**config.mk**
```make
export PLATFORM = ihp-sg13g2
export DESIGN_NAME = yildiz_uart_io
export DESIGN_NICKNAME = d
export VERILOG_FILES = /design/src/rtl/yildiz_uart_io.sv
export SDC_FILE = /design/constraint.sdc
export NUM_CORES = 1
export LEC_CHECK = 0
export BUFFER_PORTS_ARGS = -buffer_cell sg13g2_buf_2
export CORE_UTILIZATION = 65
export DETAILED_ROUTE_END_ITERATION = 16
export HOLD_SLACK_MARGIN = 0.05
export PLACE_DENSITY = 0.95
export SLEW_MARGIN = 5
export SYNTH_ARGS = -nofsm -noshare
export SYNTH_HDL_FRONTEND = slang
export SYNTH_SLANG_ARGS = --single-unit
```
**constraint.sdc**
```tcl
create_clock -name clkn -period 2.1 [get_ports clkn]
set_input_delay 0.525 -clock clkn [delete_from_list [all_inputs] [get_ports clkn]]
set_output_delay 0.525 -clock clkn [all_outputs]
set_load 0.02 [all_outputs]
```
**src/rtl/yildiz_uart_io.sv**
```systemverilog
`default_nettype none
// ============================================================================
// Module   : yildiz_uart_io
// Brief    : 8N1 UART front-end for the CPU INPR/OUTPR path (RX FIFO + TX).
//            Optional internal loopback when UART_LOOPBACK_EN is defined.
// Revision : 1.0 - initial release
// ============================================================================
module yildiz_uart_io #(
    parameter int CLKS_PER_BIT  = 16,
    parameter int RX_FIFO_DEPTH = 4
) (
    input  logic       clkn,
    input  logic       rstn,
`ifdef UART_LOOPBACK_EN
    input  logic       loopback,
`endif
    input  logic       rx,
    output logic       tx,
    output logic [7:0] inpr,
    output logic       fgi,
    input  logic       inp_ack,
    input  logic [7:0] outpr,
    input  logic       out_wr,
    output logic       fgo,
    output logic       rx_overrun,
    output logic       frame_err,
    input  logic       err_clr
);

    localparam int c_baudW = $clog2(CLKS_PER_BIT);
    localparam int c_ptrW  = $clog2(RX_FIFO_DEPTH);
    localparam int c_cntW  = c_ptrW + 1;

    localparam logic [c_baudW-1:0] c_baudMax  = c_baudW'(CLKS_PER_BIT - 1);
    localparam logic [c_baudW-1:0] c_baudHalf = c_baudW'(CLKS_PER_BIT / 2 - 1);
    localparam logic [c_baudW-1:0] c_baudOne  = c_baudW'(1);
    localparam logic [c_cntW-1:0]  c_fullCnt  = c_cntW'(RX_FIFO_DEPTH);
    localparam logic [c_cntW-1:0]  c_cntOne   = c_cntW'(1);
    localparam logic [c_ptrW-1:0]  c_ptrOne   = c_ptrW'(1);

    typedef enum logic [1:0] {
        RX_IDLE  = 2'd0,
        RX_START = 2'd1,
        RX_DATA  = 2'd2,
        RX_STOP  = 2'd3
    } rxState_t;

    typedef enum logic [1:0] {
        TX_IDLE  = 2'd0,
        TX_START = 2'd1,
        TX_DATA  = 2'd2,
        TX_STOP  = 2'd3
    } txState_t;

    // ------------------------------------------------------------------------
    // RX line conditioning
    // ------------------------------------------------------------------------
    logic r_rxMeta;
    logic r_rxSync;
    logic r_linePrev;
    logic r_tx;
    logic w_rxLine;

`ifdef UART_LOOPBACK_EN
    assign w_rxLine = loopback ? r_tx : r_rxSync;
`else
    assign w_rxLine = r_rxSync;
`endif

    always_ff @(posedge clkn) begin
        if (!rstn) begin
            r_rxMeta   <= 1'b1;
            r_rxSync   <= 1'b1;
            r_linePrev <= 1'b1;
        end else begin
            r_rxMeta   <= rx;
            r_rxSync   <= r_rxMeta;
            r_linePrev <= w_rxLine;
        end
    end

    // ------------------------------------------------------------------------
    // RX FSM
    // ------------------------------------------------------------------------
    rxState_t           r_rxState, w_rxStateNext;
    logic [c_baudW-1:0] r_rxBaud, w_rxBaudNext;
    logic [2:0]         r_rxBit, w_rxBitNext;
    logic [7:0]         r_rxShift, w_rxShiftNext;
    logic               w_push;
    logic               w_frameErrSet;

    always_ff @(posedge clkn) begin
        if (!rstn) begin
            r_rxState <= RX_IDLE;
            r_rxBaud  <= '0;
            r_rxBit   <= '0;
            r_rxShift <= '0;
        end else begin
            r_rxState <= w_rxStateNext;
            r_rxBaud  <= w_rxBaudNext;
            r_rxBit   <= w_rxBitNext;
            r_rxShift <= w_rxShiftNext;
        end
    end

    always_comb begin
        w_rxStateNext = r_rxState;
        w_rxBaudNext  = r_rxBaud;
        w_rxBitNext   = r_rxBit;
        w_rxShiftNext = r_rxShift;
        w_push        = 1'b0;
        w_frameErrSet = 1'b0;
        case (r_rxState)
            RX_IDLE: begin
                w_rxBaudNext = '0;
                if (r_linePrev && !w_rxLine) begin
                    w_rxStateNext = RX_START;
                end
            end
            RX_START: begin
                // Mid-start-bit recheck rejects short glitches on the idle line.
                if (r_rxBaud == c_baudHalf) begin
                    w_rxBaudNext  = '0;
                    w_rxBitNext   = '0;
                    w_rxStateNext = w_rxLine ? RX_IDLE : RX_DATA;
                end else begin
                    w_rxBaudNext = r_rxBaud + c_baudOne;
                end
            end
            RX_DATA: begin
                if (r_rxBaud == c_baudMax) begin
                    w_rxBaudNext  = '0;
                    w_rxShiftNext = {w_rxLine, r_rxShift[7:1]};
                    if (r_rxBit == 3'd7) begin
                        w_rxStateNext = RX_STOP;
                    end else begin
                        w_rxBitNext = r_rxBit + 3'd1;
                    end
                end else begin
                    w_rxBaudNext = r_rxBaud + c_baudOne;
                end
            end
            RX_STOP: begin
                if (r_rxBaud == c_baudMax) begin
                    w_rxBaudNext  = '0;
                    w_rxStateNext = RX_IDLE;
                    w_push        = w_rxLine;
                    w_frameErrSet = !w_rxLine;
                end else begin
                    w_rxBaudNext = r_rxBaud + c_baudOne;
                end
            end
            default: w_rxStateNext = RX_IDLE;
        endcase
    end

    // ------------------------------------------------------------------------
    // RX FIFO and sticky error flags
    // ------------------------------------------------------------------------
    logic [7:0]        r_mem [RX_FIFO_DEPTH];
    logic [c_ptrW-1:0] r_wrPtr;
    logic [c_ptrW-1:0] r_rdPtr;
    logic [c_cntW-1:0] r_count;
    logic              r_rxOverrun;
    logic              r_frameErr;
    logic              w_pop;
    logic              w_full;
    logic              w_pushOk;
    logic              w_overrunSet;

    assign w_pop        = inp_ack && (r_count != '0);
    assign w_full       = (r_count == c_fullCnt);
    // A pop in the same cycle frees the slot, so a full FIFO still accepts.
    assign w_pushOk     = w_push && (!w_full || w_pop);
    assign w_overrunSet = w_push && w_full && !w_pop;

    always_ff @(posedge clkn) begin
        if (!rstn) begin
            for (int i = 0; i < RX_FIFO_DEPTH; i++) begin
                r_mem[i] <= '0;
            end
            r_wrPtr <= '0;
            r_rdPtr <= '0;
            r_count <= '0;
        end else begin
            if (w_pushOk) begin
                r_mem[r_wrPtr] <= r_rxShift;
                r_wrPtr        <= r_wrPtr + c_ptrOne;
            end
            if (w_pop) begin
                r_rdPtr <= r_rdPtr + c_ptrOne;
            end
            if (w_pushOk && !w_pop) begin
                r_count <= r_count + c_cntOne;
            end else if (!w_pushOk && w_pop) begin
                r_count <= r_count - c_cntOne;
            end
        end
    end

    always_ff @(posedge clkn) begin
        if (!rstn) begin
            r_rxOverrun <= 1'b0;
            r_frameErr  <= 1'b0;
        end else begin
            if (w_overrunSet) begin
                r_rxOverrun <= 1'b1;
            end else if (err_clr) begin
                r_rxOverrun <= 1'b0;
            end
            if (w_frameErrSet) begin
                r_frameErr <= 1'b1;
            end else if (err_clr) begin
                r_frameErr <= 1'b0;
            end
        end
    end

    assign inpr       = r_mem[r_rdPtr];
    assign fgi        = (r_count != '0);
    assign rx_overrun = r_rxOverrun;
    assign frame_err  = r_frameErr;

    // ------------------------------------------------------------------------
    // TX FSM
    // ------------------------------------------------------------------------
    txState_t           r_txState, w_txStateNext;
    logic [c_baudW-1:0] r_txBaud, w_txBaudNext;
    logic [2:0]         r_txBit, w_txBitNext;
    logic [7:0]         r_txShift, w_txShiftNext;
    logic               w_txNext;

    always_ff @(posedge clkn) begin
        if (!rstn) begin
            r_txState <= TX_IDLE;
            r_txBaud  <= '0;
            r_txBit   <= '0;
            r_txShift <= '0;
            r_tx      <= 1'b1;
        end else begin
            r_txState <= w_txStateNext;
            r_txBaud  <= w_txBaudNext;
            r_txBit   <= w_txBitNext;
            r_txShift <= w_txShiftNext;
            r_tx      <= w_txNext;
        end
    end

    always_comb begin
        w_txStateNext = r_txState;
        w_txBaudNext  = r_txBaud;
        w_txBitNext   = r_txBit;
        w_txShiftNext = r_txShift;
        w_txNext      = r_tx;
        case (r_txState)
            TX_IDLE: begin
                w_txNext     = 1'b1;
                w_txBaudNext = '0;
                if (out_wr) begin
                    w_txStateNext = TX_START;
                    w_txShiftNext = outpr;
                    w_txNext      = 1'b0;
                end
            end
            TX_START: begin
                if (r_txBaud == c_baudMax) begin
                    w_txBaudNext  = '0;
                    w_txBitNext   = '0;
                    w_txStateNext = TX_DATA;
                    w_txNext      = r_txShift[0];
                end else begin
                    w_txBaudNext = r_txBaud + c_baudOne;
                end
            end
            TX_DATA: begin
                if (r_txBaud == c_baudMax) begin
                    w_txBaudNext = '0;
                    if (r_txBit == 3'd7) begin
                        w_txStateNext = TX_STOP;
                        w_txNext      = 1'b1;
                    end else begin
                        w_txBitNext   = r_txBit + 3'd1;
                        w_txShiftNext = {1'b0, r_txShift[7:1]};
                        w_txNext      = r_txShift[1];
                    end
                end else begin
                    w_txBaudNext = r_txBaud + c_baudOne;
                end
            end
            TX_STOP: begin
                if (r_txBaud == c_baudMax) begin
                    w_txBaudNext  = '0;
                    w_txStateNext = TX_IDLE;
                end else begin
                    w_txBaudNext = r_txBaud + c_baudOne;
                end
            end
            default: w_txStateNext = TX_IDLE;
        endcase
    end

    assign tx  = r_tx;
    assign fgo = (r_txState == TX_IDLE);

endmodule
`default_nettype wire
```
Word-level counts from Yosys, hierarchy flattened --
Memories as Yosys holds them, arrays and structs flattened. A register that Yosys moved wholly into a read port is not among the register bits. Index checks and enable logic that the tools add are counted. Widths: inputs -> output; s select.
Storage, ports and cells: bits in registers 47, latch bits 0, memory bits (writable) 32, bits in read-only memories 0, input port bits 14, output and inout bits 13, word-level logic and storage cells 135, memories kept 1
Operators by class: add/sub/neg operators 8, $mul 0, divide/modulo/power cells 0, order comparisons 0, equality and inequality tests 24, shifts and indexed selects 0, mux-type cells 53, bitwise gates (word level) 0, reduce and logical (&&, ||, !) cells 32
Memory list:
- r_mem | words 4, bits a word 8, rd ports 1, clocked after Yosys merged registers in 1, write ports 4, line 160 | logic [7:0] r_mem [RX_FIFO_DEPTH];
Operators with widths (number):
- $mux 8 | 4
- $mux 2 | 14
- $mux 3 | 8
- $ne 2x2->1 const B | 12
- $mux 1 | 16
- $pmux 2 s4 | 2
- $pmux 8 s2 | 1
- $mux 4 | 3
- $pmux 3 s2 | 2
- $pmux 4 s3 | 1
- $reduce_and 4->1 | 3
- $reduce_bool 2->1 | 6
- $reduce_and 5->1 | 2
- $add 3x1->3 const B | 3
- $eq 3x3->1 const B | 3
- $add 4x1->4 const B | 2
- $eq 2x2->1 const B | 4
- $eq 4x4->1 const B | 2
- $pmux 4 s2 | 1
- $reduce_or 8->1 | 1
- $logic_and 1x1->1 | 7
- $reduce_bool 3->1 | 2
- $add 2x1->2 const B | 2
- $eq 2x1->1 const B | 2
- 10 further kinds | 14

Longest topological paths before layout --
Gate-level depths: netlist (run 1).
depth in word-level cells 9, gate-level depth with buffers 8, depth with buffers taken out 4

Worst setup path before layout (run 1) --
No wires, ideal clock.
path kind reg-to-output, start reg with a tool-made name, end out inpr[0], arrival 0.786 ns, path slack 0.789 ns, stages on the path, launching flop included 3, buffers on the path 1, path through dfrbpq_1 buf_1 mux4_1
RTL lines:
- to (decl) | line 19 | output logic [7:0] inpr,

==> results_dict.tcl, run 1 <==
set metrics [dict create \
    status "complete, but fails checks" \
    violations "max-fanout violations" \
    detail-route-antenna-nets 0 \
    grt_pass1_wl_mm 20.2 \
    final.setup.tns_ns 0 \
    p_switching_mw 0.482 \
    rsz0062_at_grt "false" \
    groute.usage.overall_pct 8.79 \
    wl_metal3_mm 5.04 \
    syn_inst 417 \
    crit_chain "mux4_1 -> buf_2" \
    synth_top_area_cell "dfrbpq_1" \
    grt_antenna_before_repair 0 \
    clock_skew_ns 0.00288 \
    power_mw 3.20 \
    critPathMaxFanout 8 \
    p_int_mw 2.72 \
    hold_path_class "reg -> reg" \
    fmax_ghz 0.565 \
    worstReg2RegStart "r_rxBaud[3]" \
    synth.distinct_cells 31 \
    setup_violations 0 \
    pwr_density_cell_mw_per_mm2 368 \
    worstPathArrival_ns 1.24 \
    place_area_mm2 0.00824 \
    cts_resized 0 \
    synth_area_mm2 0.00764 \
    fp-row-count 28 \
    gp_congestion 0.480 \
    totalWireLength_mm 12.3 \
    htree_levels 4 \
    avgViaCountPerCell 6.08 \
    worst-path-buf-inv 1 \
    critPathTopFamily "flip-flops" \
    yosys_register_bits 81 \
    drv_fanout 1 \
    numPortBuffers 26 \
    start_util_pct 66.8 \
    wl_metal4_um 595 \
    synth_top_area_share_pct 51.9 \
    dpl.hpwl_mm 8.95 \
    final_cells 540 \
    tightest_slew_ns 0.721 \
    cts_setup_buffers 0 \
    cts.path.max_buffers 2 \
    dr_total_vias 3285 \
    relSlewSlack_pct 71.3 \
    fp.dieH_um 143 \
    hold_end "r_rxSync" \
    place_inst 508 \
    grt_max_degree 17 \
    coreArea_mm2 0.0114 \
    fin_crit_sh_pct 84.3 \
    die_area_mm2 0.0206 \
    yosysSeqAreaShare_pct 51.9 \
    yosys_warnings 1 \
    hold_buffers 0 \
    clkTransAtPathRegs_ns 0.04 \
    final_area_mm2 0.00871 \
    critPathCaptureType "output pin" \
    rrSetupSlack_ns 0.42 \
    post-place-ws_ns 0.315 \
    wl_per_cell_um 22.7 \
    setup_ws_ns 0.330 \
    io_pins 27 \
    syn_area_per_cell_um2 18.3 \
    ys.flop_type "dfrbpq_1" \
    synth_area_leaders "dfrbpq_1 (52%), mux2_1 (8.1%), and2_1 (5.3%)" \
    overflow 0 \
    rr_worst_depth 5 \
    swShare_pct 15.0 \
    remaining_drc_errors 0 \
    drive_gt1_share_pct 8.15 \
    area_delta_synth_final_pct 14.0 \
    finalHoldViolCount 0 \
    critPathMaxStageDelay_ns 0.46 \
    criticalPathCategory "reg -> out" \
    combPwrFrac_pct 2.8 \
    slew_viol_final 0 \
    dr.pass1.iters 4 \
    clkSinkCount 81 \
    num_tap_cells 0 \
    yosysMostFrequentCell "dfrbpq_1" \
    hold_depth 1 \
    ir_worst_vdd_uv 3650 \
    cts_made_buffers 17 \
    yosys-top-cells-count "dfrbpq_1 (81), and2_1 (45), mux2_1 (34)" \
    n_antenna_cell 0 \
    fin_util_pct 76.2 \
    leakagePower_nw 220 \
    worstReg2RegEnd "r_mem[0][6]" \
    max_cap_violations 0 \
    cts_root_buf "buf_4" \
    required_ns 1.57 \
    first_global_vias 3255 \
    clock_latency_ns 0.33 \
    chipWidth_um 143 \
    cts_tree "built" \
    start_kind "flop" \
    hp-start "r_rxMeta" \
    fin_crit_ns 1.77 \
    metal2_length_mm 6.62 \
    fin_nets 541 \
    hold_ws_ns 0.276 \
    drtIter0Drc 230 \
    crit_slowest_cell "dfrbpq_1" \
    power_frac_seq_pct 65.8 \
    clock_power_share_pct 31.4 \
]
-- registers in the layout, indices dropped and copies added (netlist names), named ones only --
name	flops
r_linePrev	1
r_rxState	2
r_rxBit	3
r_txBit	3
rx_overrun	1
r_rxSync	1
r_rdPtr	2
r_rxMeta	1
r_rxBaud	4
r_txShift	8
tx	1
r_rxShift	8
r_wrPtr	2
r_txState	2
frame_err	1
r_txBaud	4
r_mem	32
r_count	3
-- placed cells by master, fill, tap and decap left out, drive strengths merged, types with 3 or more instances in the layout --
master,netlist,routed
nand4,13,13
a22oi,3,3
xor2,5,5
nand2,21,21
and3,4,4
and4,3,3
nor3,7,7
a221oi,10,10
mux2,34,34
nand2b,5,5
mux4,8,8
inv,17,32
a21oi,24,24
nand3,15,15
nor2,29,29
xnor2,4,4
o21ai,32,32
and2,45,45
buf,40,68
dfrbpq,81,81
nand3b,3,3
nor2b,7,7
tiehi,1,81
-- how the worst max path moves through the flow --
stage / depth (start not counted) / endpoint / slack [ns]
after floorplan: 2 / inpr[0] / 0.79
after global placement: 6 / r_mem[0][2] / 0.37
after detailed placement: 6 / r_mem[0][2] / 0.31
after CTS: 2 / inpr[4] / 0.31
after global routing: 2 / inpr[4] / 0.24
final: 2 / inpr[4] / 0.33
-- final cells by class --
type                       count  area, um2
sequential                    81       3970
timing repair buffer          51        417
fill                         466       2720
tie                           81        588
clock buffer                  17        392
multi-input combinational    278       3170
clock inverter                15       81.6
inverter                      17       92.5
-- kinds of logic (layout without fill, tap and decap cells) --
kind of cell           after synthesis  after routing  synth area share, %
AND/OR/NAND/NOR                    156            156                 18.4
AO/OA/AOI/OAI                       71             71                 9.31
flip-flops                          81             81                 51.9
multiplexers                        42             42                 12.1
other                                1             81               0.0950
buffers and inverters               57            100                 6.46
XOR/XNOR                             9              9                 1.71
-- routing by layer --
metal	global-route usage (%)	vias up	share of wire (%)
Metal5	0	-	0.15
Metal4	0.182	2	4.8
Metal3	12.4	115	41
Metal2	23.9	1499	54
Metal1	-	1669	-
-- power groups by stage --
stage | Combinational, mW | Sequential (mW) | Clock (mW)
3_5_place_dp | 0.0850 | 2.13 | 0
5_1_grt | 0.103 | 2.11 | 1.10
2_1_floorplan | 0.0640 | 2.13 | 0
3_3_place_gp | 0.0815 | 2.13 | 0
6_report | 0.0900 | 2.11 | 1.01
4_1_cts | 0.0860 | 2.11 | 1.03
Power figures use the tool's default switching activity.
==> inputs of run 2 (changes only) <==
--- a/config.mk
+++ b/config.mk
@@ -6,10 +6,10 @@
 export NUM_CORES = 1
 export LEC_CHECK = 0
 export BUFFER_PORTS_ARGS = -buffer_cell sg13g2_buf_2
-export CORE_UTILIZATION = 65
+export CORE_UTILIZATION = 54
 export DETAILED_ROUTE_END_ITERATION = 16
 export HOLD_SLACK_MARGIN = 0.05
-export PLACE_DENSITY = 0.95
+export PLACE_DENSITY = 0.88
 export SLEW_MARGIN = 5
 export SYNTH_ARGS = -nofsm -noshare
 export SYNTH_HDL_FRONTEND = slang
==> constraint.sdc (replaced) <==
create_clock -name clkn -period 1.4 [get_ports clkn]
set_input_delay 0.35 -clock clkn [delete_from_list [all_inputs] [get_ports clkn]]
set_output_delay 0.35 -clock clkn [all_outputs]
set_load 0.02 [all_outputs]
==> results_dict.tcl, run 2 (synthesis results as in run 1) <==
set metrics [dict create \
    wl_per_cell_um 21.0 \
    numPortBuffers 26 \
    pwr_density_cell_mw_per_mm2 540 \
    slew_viol_final 0 \
    critPathMaxStageDelay_ns 0.24 \
    critPathTopFamily "multiplexers" \
    start_kind "flop" \
    worstReg2RegStart "r_rxState[1]" \
    fillers 666 \
    grt_antenna_before_repair 0 \
    die_area_mm2 0.0237 \
    fp-row-count 31 \
    crit_cells 3 \
    remaining_drc_errors 0 \
    overflow 0 \
    clock_skew_ns 0.00852 \
    num_tap_cells 0 \
    io_pins 27 \
    drive_gt1_share_pct 9.34 \
    area_delta_synth_final_pct 16.4 \
    leakagePower_nw 363 \
    groute.usage.overall_pct 6.99 \
    clkSinkCount 81 \
    clock_latency_ns 0.34 \
    hold_depth 2 \
    tightest_slew_ns 0.373 \
    clkTransAtPathRegs_ns 0.03 \
    cts.path.max_buffers 2 \
    top_register "r_mem" \
    max_cap_violations 0 \
    detail-route-antenna-nets 0 \
    hp-start "rx" \
    dpl.hpwl_mm 8.81 \
    cts_made_buffers 17 \
    ir_worst_vdd_uv 7600 \
    drtIter0Drc 187 \
    top_regs "r_mem x32, r_rxShift x8, r_txShift x8" \
    fin_crit_sh_pct 95.1 \
    first_global_vias 3238 \
    place_inst 521 \
    rsz0062_at_grt "false" \
    critPathCaptureType "output pin" \
    layout_common_cells "tiehi (81), dfrbpq_1 (80), and2_1 (45), buf_1 (36), mux2_1 (34)" \
    fin_crit_ns 1.33 \
    n_antenna_cell 0 \
    final_common_cell "tiehi" \
    crit_chain "buf_8 -> mux4_1 -> buf_2" \
    fmax_ghz 0.751 \
    fin_util_pct 64.0 \
    hold_end "r_rxMeta" \
    start_util_pct 55.0 \
    largest_register_ffs 32 \
    dr_total_vias 3201 \
    fin_nets 558 \
    multi_input_area_mm2 0.00317 \
    fp.dieH_um 154 \
    rrSetupSlack_ns 0.11 \
    rr_worst_depth 7 \
    avgViaCountPerCell 5.75 \
    coreArea_mm2 0.0139 \
    required_ns 1.05 \
    status "complete, but fails checks" \
    htree_levels 4 \
    finalHoldViolCount 0 \
    critPathMaxFanout 8 \
    grt_pass1_wl_mm 19.2 \
    final_cells 557 \
    hold_buffers 0 \
    drv_fanout 1 \
    chipWidth_um 154 \
    setup_violations 0 \
    grt_max_degree 17 \
    gp_congestion 0.468 \
    cts_tree "built" \
    cts_root_buf "buf_4" \
    worstReg2RegEnd "r_mem[3][6]" \
    criticalPathCategory "reg -> out" \
    crit_slowest_cell "mux4_1" \
    hold_ws_ns 0.184 \
    worst-path-buf-inv 2 \
    power_mw 4.81 \
    ff_latch_area_mm2 0.00397 \
    relSlewSlack_pct 85.1 \
    totalWireLength_mm 11.7 \
    dr.pass1.iters 4 \
    worstPathArrival_ns 0.98 \
    hold_path_class "in -> reg" \
    violations "max-fanout violations" \
]
[run 2: where the power goes]
| group | switching (mW) | internal (mW) |
|---|---|---|
| logic | 0.0974 | 0.0404 |
| registers | 0.00984 | 3.15 |
| clock network | 0.614 | 0.893 |
[run 2: worst reg2reg max path, stage by stage (launching register included)]
cell      delay [ns]
dfrbpq_1        0.20
nand4_1         0.15
nor2_2          0.10
buf_1           0.12
buf_1           0.15
and4_2          0.20
buf_8           0.10
mux2_1          0.16
[run 2: how the worst max path moves through the flow]
| stage | from | end | slack [ns] |
|---|---|---|---|
| floorplan | r_rxBaud[3] | r_mem[3][4] | 0.26 |
| global placement | inp_ack | r_mem[1][0] | -0.04 |
| detailed placement | inp_ack | r_mem[0][1] | -0.08 |
| CTS | r_rxState[1] | r_mem[2][4] | 0.0006 |
| global route | r_count[1] | fgi | 0.0009 |
| finish | flop | inpr[6] | 0.07 |
[run 2: layout make-up]
type / count / share of cell area (%)
tie: 81 / 6.61
clock inverter: 15 / 0.918
clock buffer: 17 / 4.41
timing repair buffer: 68 / 6.71
multi-input combinational: 278 / 35.7
inverter: 17 / 1.04
sequential: 81 / 44.6
[run 2: metal layers]
metal | routed length [um] | global-route usage, %
Metal2 | 6290 | 18.3
Metal3 | 4970 | 10.6
Metal4 | 452 | 0
Metal5 | 0 | 0
[run 2: repair_timing]
item                                    4_1_cts  5_1_grt
endpoints found under the hold margin         0        0
resized for setup                             3        2
pin swaps                                     1        2
setup buffers                                 1        3
endpoints found under the setup margin       25       29
[run 2: through the flow]
stage          TNS [ns]  setup slack [ns]  cell area (um2)
2_1_floorplan         0             0.255             8220
3_3_place_gp     -0.876           -0.0440             8330
3_5_place_dp      -1.71           -0.0770             8330
4_1_cts               0          0.000609             8840
5_1_grt               0          0.000933             8890
6_report              0            0.0685             8890
==> inputs of run 3 (changes only) <==
--- a/config.mk
+++ b/config.mk
@@ -10,6 +10,7 @@
 export DETAILED_ROUTE_END_ITERATION = 16
 export HOLD_SLACK_MARGIN = 0.05
 export PLACE_DENSITY = 0.88
+export REMOVE_ABC_BUFFERS = 1
 export SLEW_MARGIN = 5
 export SYNTH_ARGS = -nofsm -noshare
 export SYNTH_HDL_FRONTEND = slang
==> results_dict.tcl, run 3 (synthesis results as in run 1) <==
set metrics [dict create \
    die_area_mm2 0.0237 \
    dpl.hpwl_mm 8.63 \
    htree_levels 4 \
    ir_worst_vdd_uv 5120 \
    groute.usage.overall_pct 7.04 \
    totalWireLength_mm 11.9 \
    fmax_ghz 0.748 \
    hold_ws_ns 0.182 \
    io_pins 27 \
    wl_metal3_mm 4.92 \
    largest_register_ffs 32 \
    grt_antenna_before_repair 0 \
    drv_fanout 1 \
    grt_max_degree 17 \
    area_delta_synth_final_pct 15.1 \
    critPathCaptureType "output pin" \
    max_cap_violations 0 \
    wl_metal4_um 458 \
    drtIter0Drc 178 \
    cts_root_buf "buf_4" \
    relSlewSlack_pct 87.5 \
    cts.path.max_buffers 2 \
    fp-row-count 31 \
    violations "max-fanout violations" \
    num_tap_cells 0 \
    metal2_length_mm 6.46 \
    fillers 672 \
    n_antenna_cell 0 \
    worstPathArrival_ns 0.99 \
    clkTransAtPathRegs_ns 0.03 \
    start_util_pct 55.0 \
    pwr_density_cell_mw_per_mm2 548 \
    clock_skew_ns 0.00478 \
    coreArea_mm2 0.0139 \
    chipWidth_um 154 \
    hold_path_class "in -> reg" \
    layout_common_cells "tiehi (81), dfrbpq_1 (80), and2_1 (45), mux2_1 (34)" \
    fp.dieH_um 154 \
    numPortBuffers 26 \
    status "complete, but fails checks" \
    wl_per_cell_um 21.6 \
    place_inst 516 \
    tightest_slew_ns 0.313 \
    final_cells 548 \
    cts_tree "built" \
    cts_made_buffers 17 \
    drive_gt1_share_pct 9.12 \
    start_kind "flop" \
    clock_latency_ns 0.33 \
    first_global_vias 3170 \
    required_ns 1.05 \
    dr.pass1.iters 4 \
    avgViaCountPerCell 5.84 \
    fin_crit_sh_pct 95.5 \
    slew_viol_final 0 \
    fin_util_pct 63.3 \
    leakagePower_nw 364 \
    finalHoldViolCount 0 \
    top_regs "r_mem x32, r_rxShift x8, r_txShift x8" \
    top_register "r_mem" \
    ff_latch_area_mm2 0.00397 \
    fin_nets 549 \
    final.setup.tns_ns 0 \
    critPathMaxFanout 8 \
    dr_total_vias 3200 \
    setup_violations 0 \
    detail-route-antenna-nets 0 \
    rsz0062_at_grt "false" \
    criticalPathCategory "reg -> out" \
    gp_congestion 0.493 \
    overflow 0 \
    multi_input_area_mm2 0.00317 \
    fin_crit_ns 1.34 \
    final_common_cell "tiehi" \
    clkSinkCount 81 \
    remaining_drc_errors 0 \
    grt_pass1_wl_mm 19.2 \
]
run 3: critical path: stages (launching register included):
cell      delay (ns)
dfrbpq_1        0.19
buf_8           0.11
mux4_1          0.24
buf_2           0.11
run 3: final timing paths:
path	slack [ns]	startpoint	end	cells after the start
max	0.06	flop	inpr[4]	3
min	0.18	rx	r_rxMeta	2
max reg2reg	0.08	r_rxBaud[3]	r_mem[3][0]	5
min reg2reg	0.27	r_rxMeta	r_rxSync	1
run 3: per-layer routing:
| metal | GRT usage (%) | vias up | share of wire, % |
|---|---|---|---|
| Metal4 | 0.0579 | 2 | 3.9 |
| Metal1 | - | 1679 | - |
| Metal5 | 0 | - | 0.10 |
| Metal3 | 10.2 | 105 | 42 |
| Metal2 | 19.0 | 1414 | 54 |
run 3: layout make-up:
type	count	share of cell area (%)
Tie cell	81	6.69
Inverter	17	1.05
Timing Repair Buffer	59	5.67
Clock inverter	15	0.929
Sequential cell	81	45.2
Multi-Input combinational cell	278	36.1
Clock buffer	17	4.46
run 3: through the flow:
step           instance area (um2)  setup slack [ns]  power, mW
3_3_place_gp                  8310             0.165       3.32
6_report                      8790            0.0623       4.82
3_5_place_dp                  8310             0.112       3.32
5_1_grt                       8790          0.000411       4.96
2_1_floorplan                 7820            -0.180       3.26
4_1_cts                       8790           0.00488       4.85
run 3: power breakdown:
part           switching, mW  internal [mW]
logic                 0.0962         0.0402
clock network          0.629          0.893
registers             0.0106           3.15
run 3: what timing repair did:
action,4_1_cts,5_1_grt
endpoints found under the hold margin,0,0
gates resized for setup,1,1
pin swaps,0,0
setup endpoints to repair,4,8
setup buffers,0,0
hold buffers,0,0
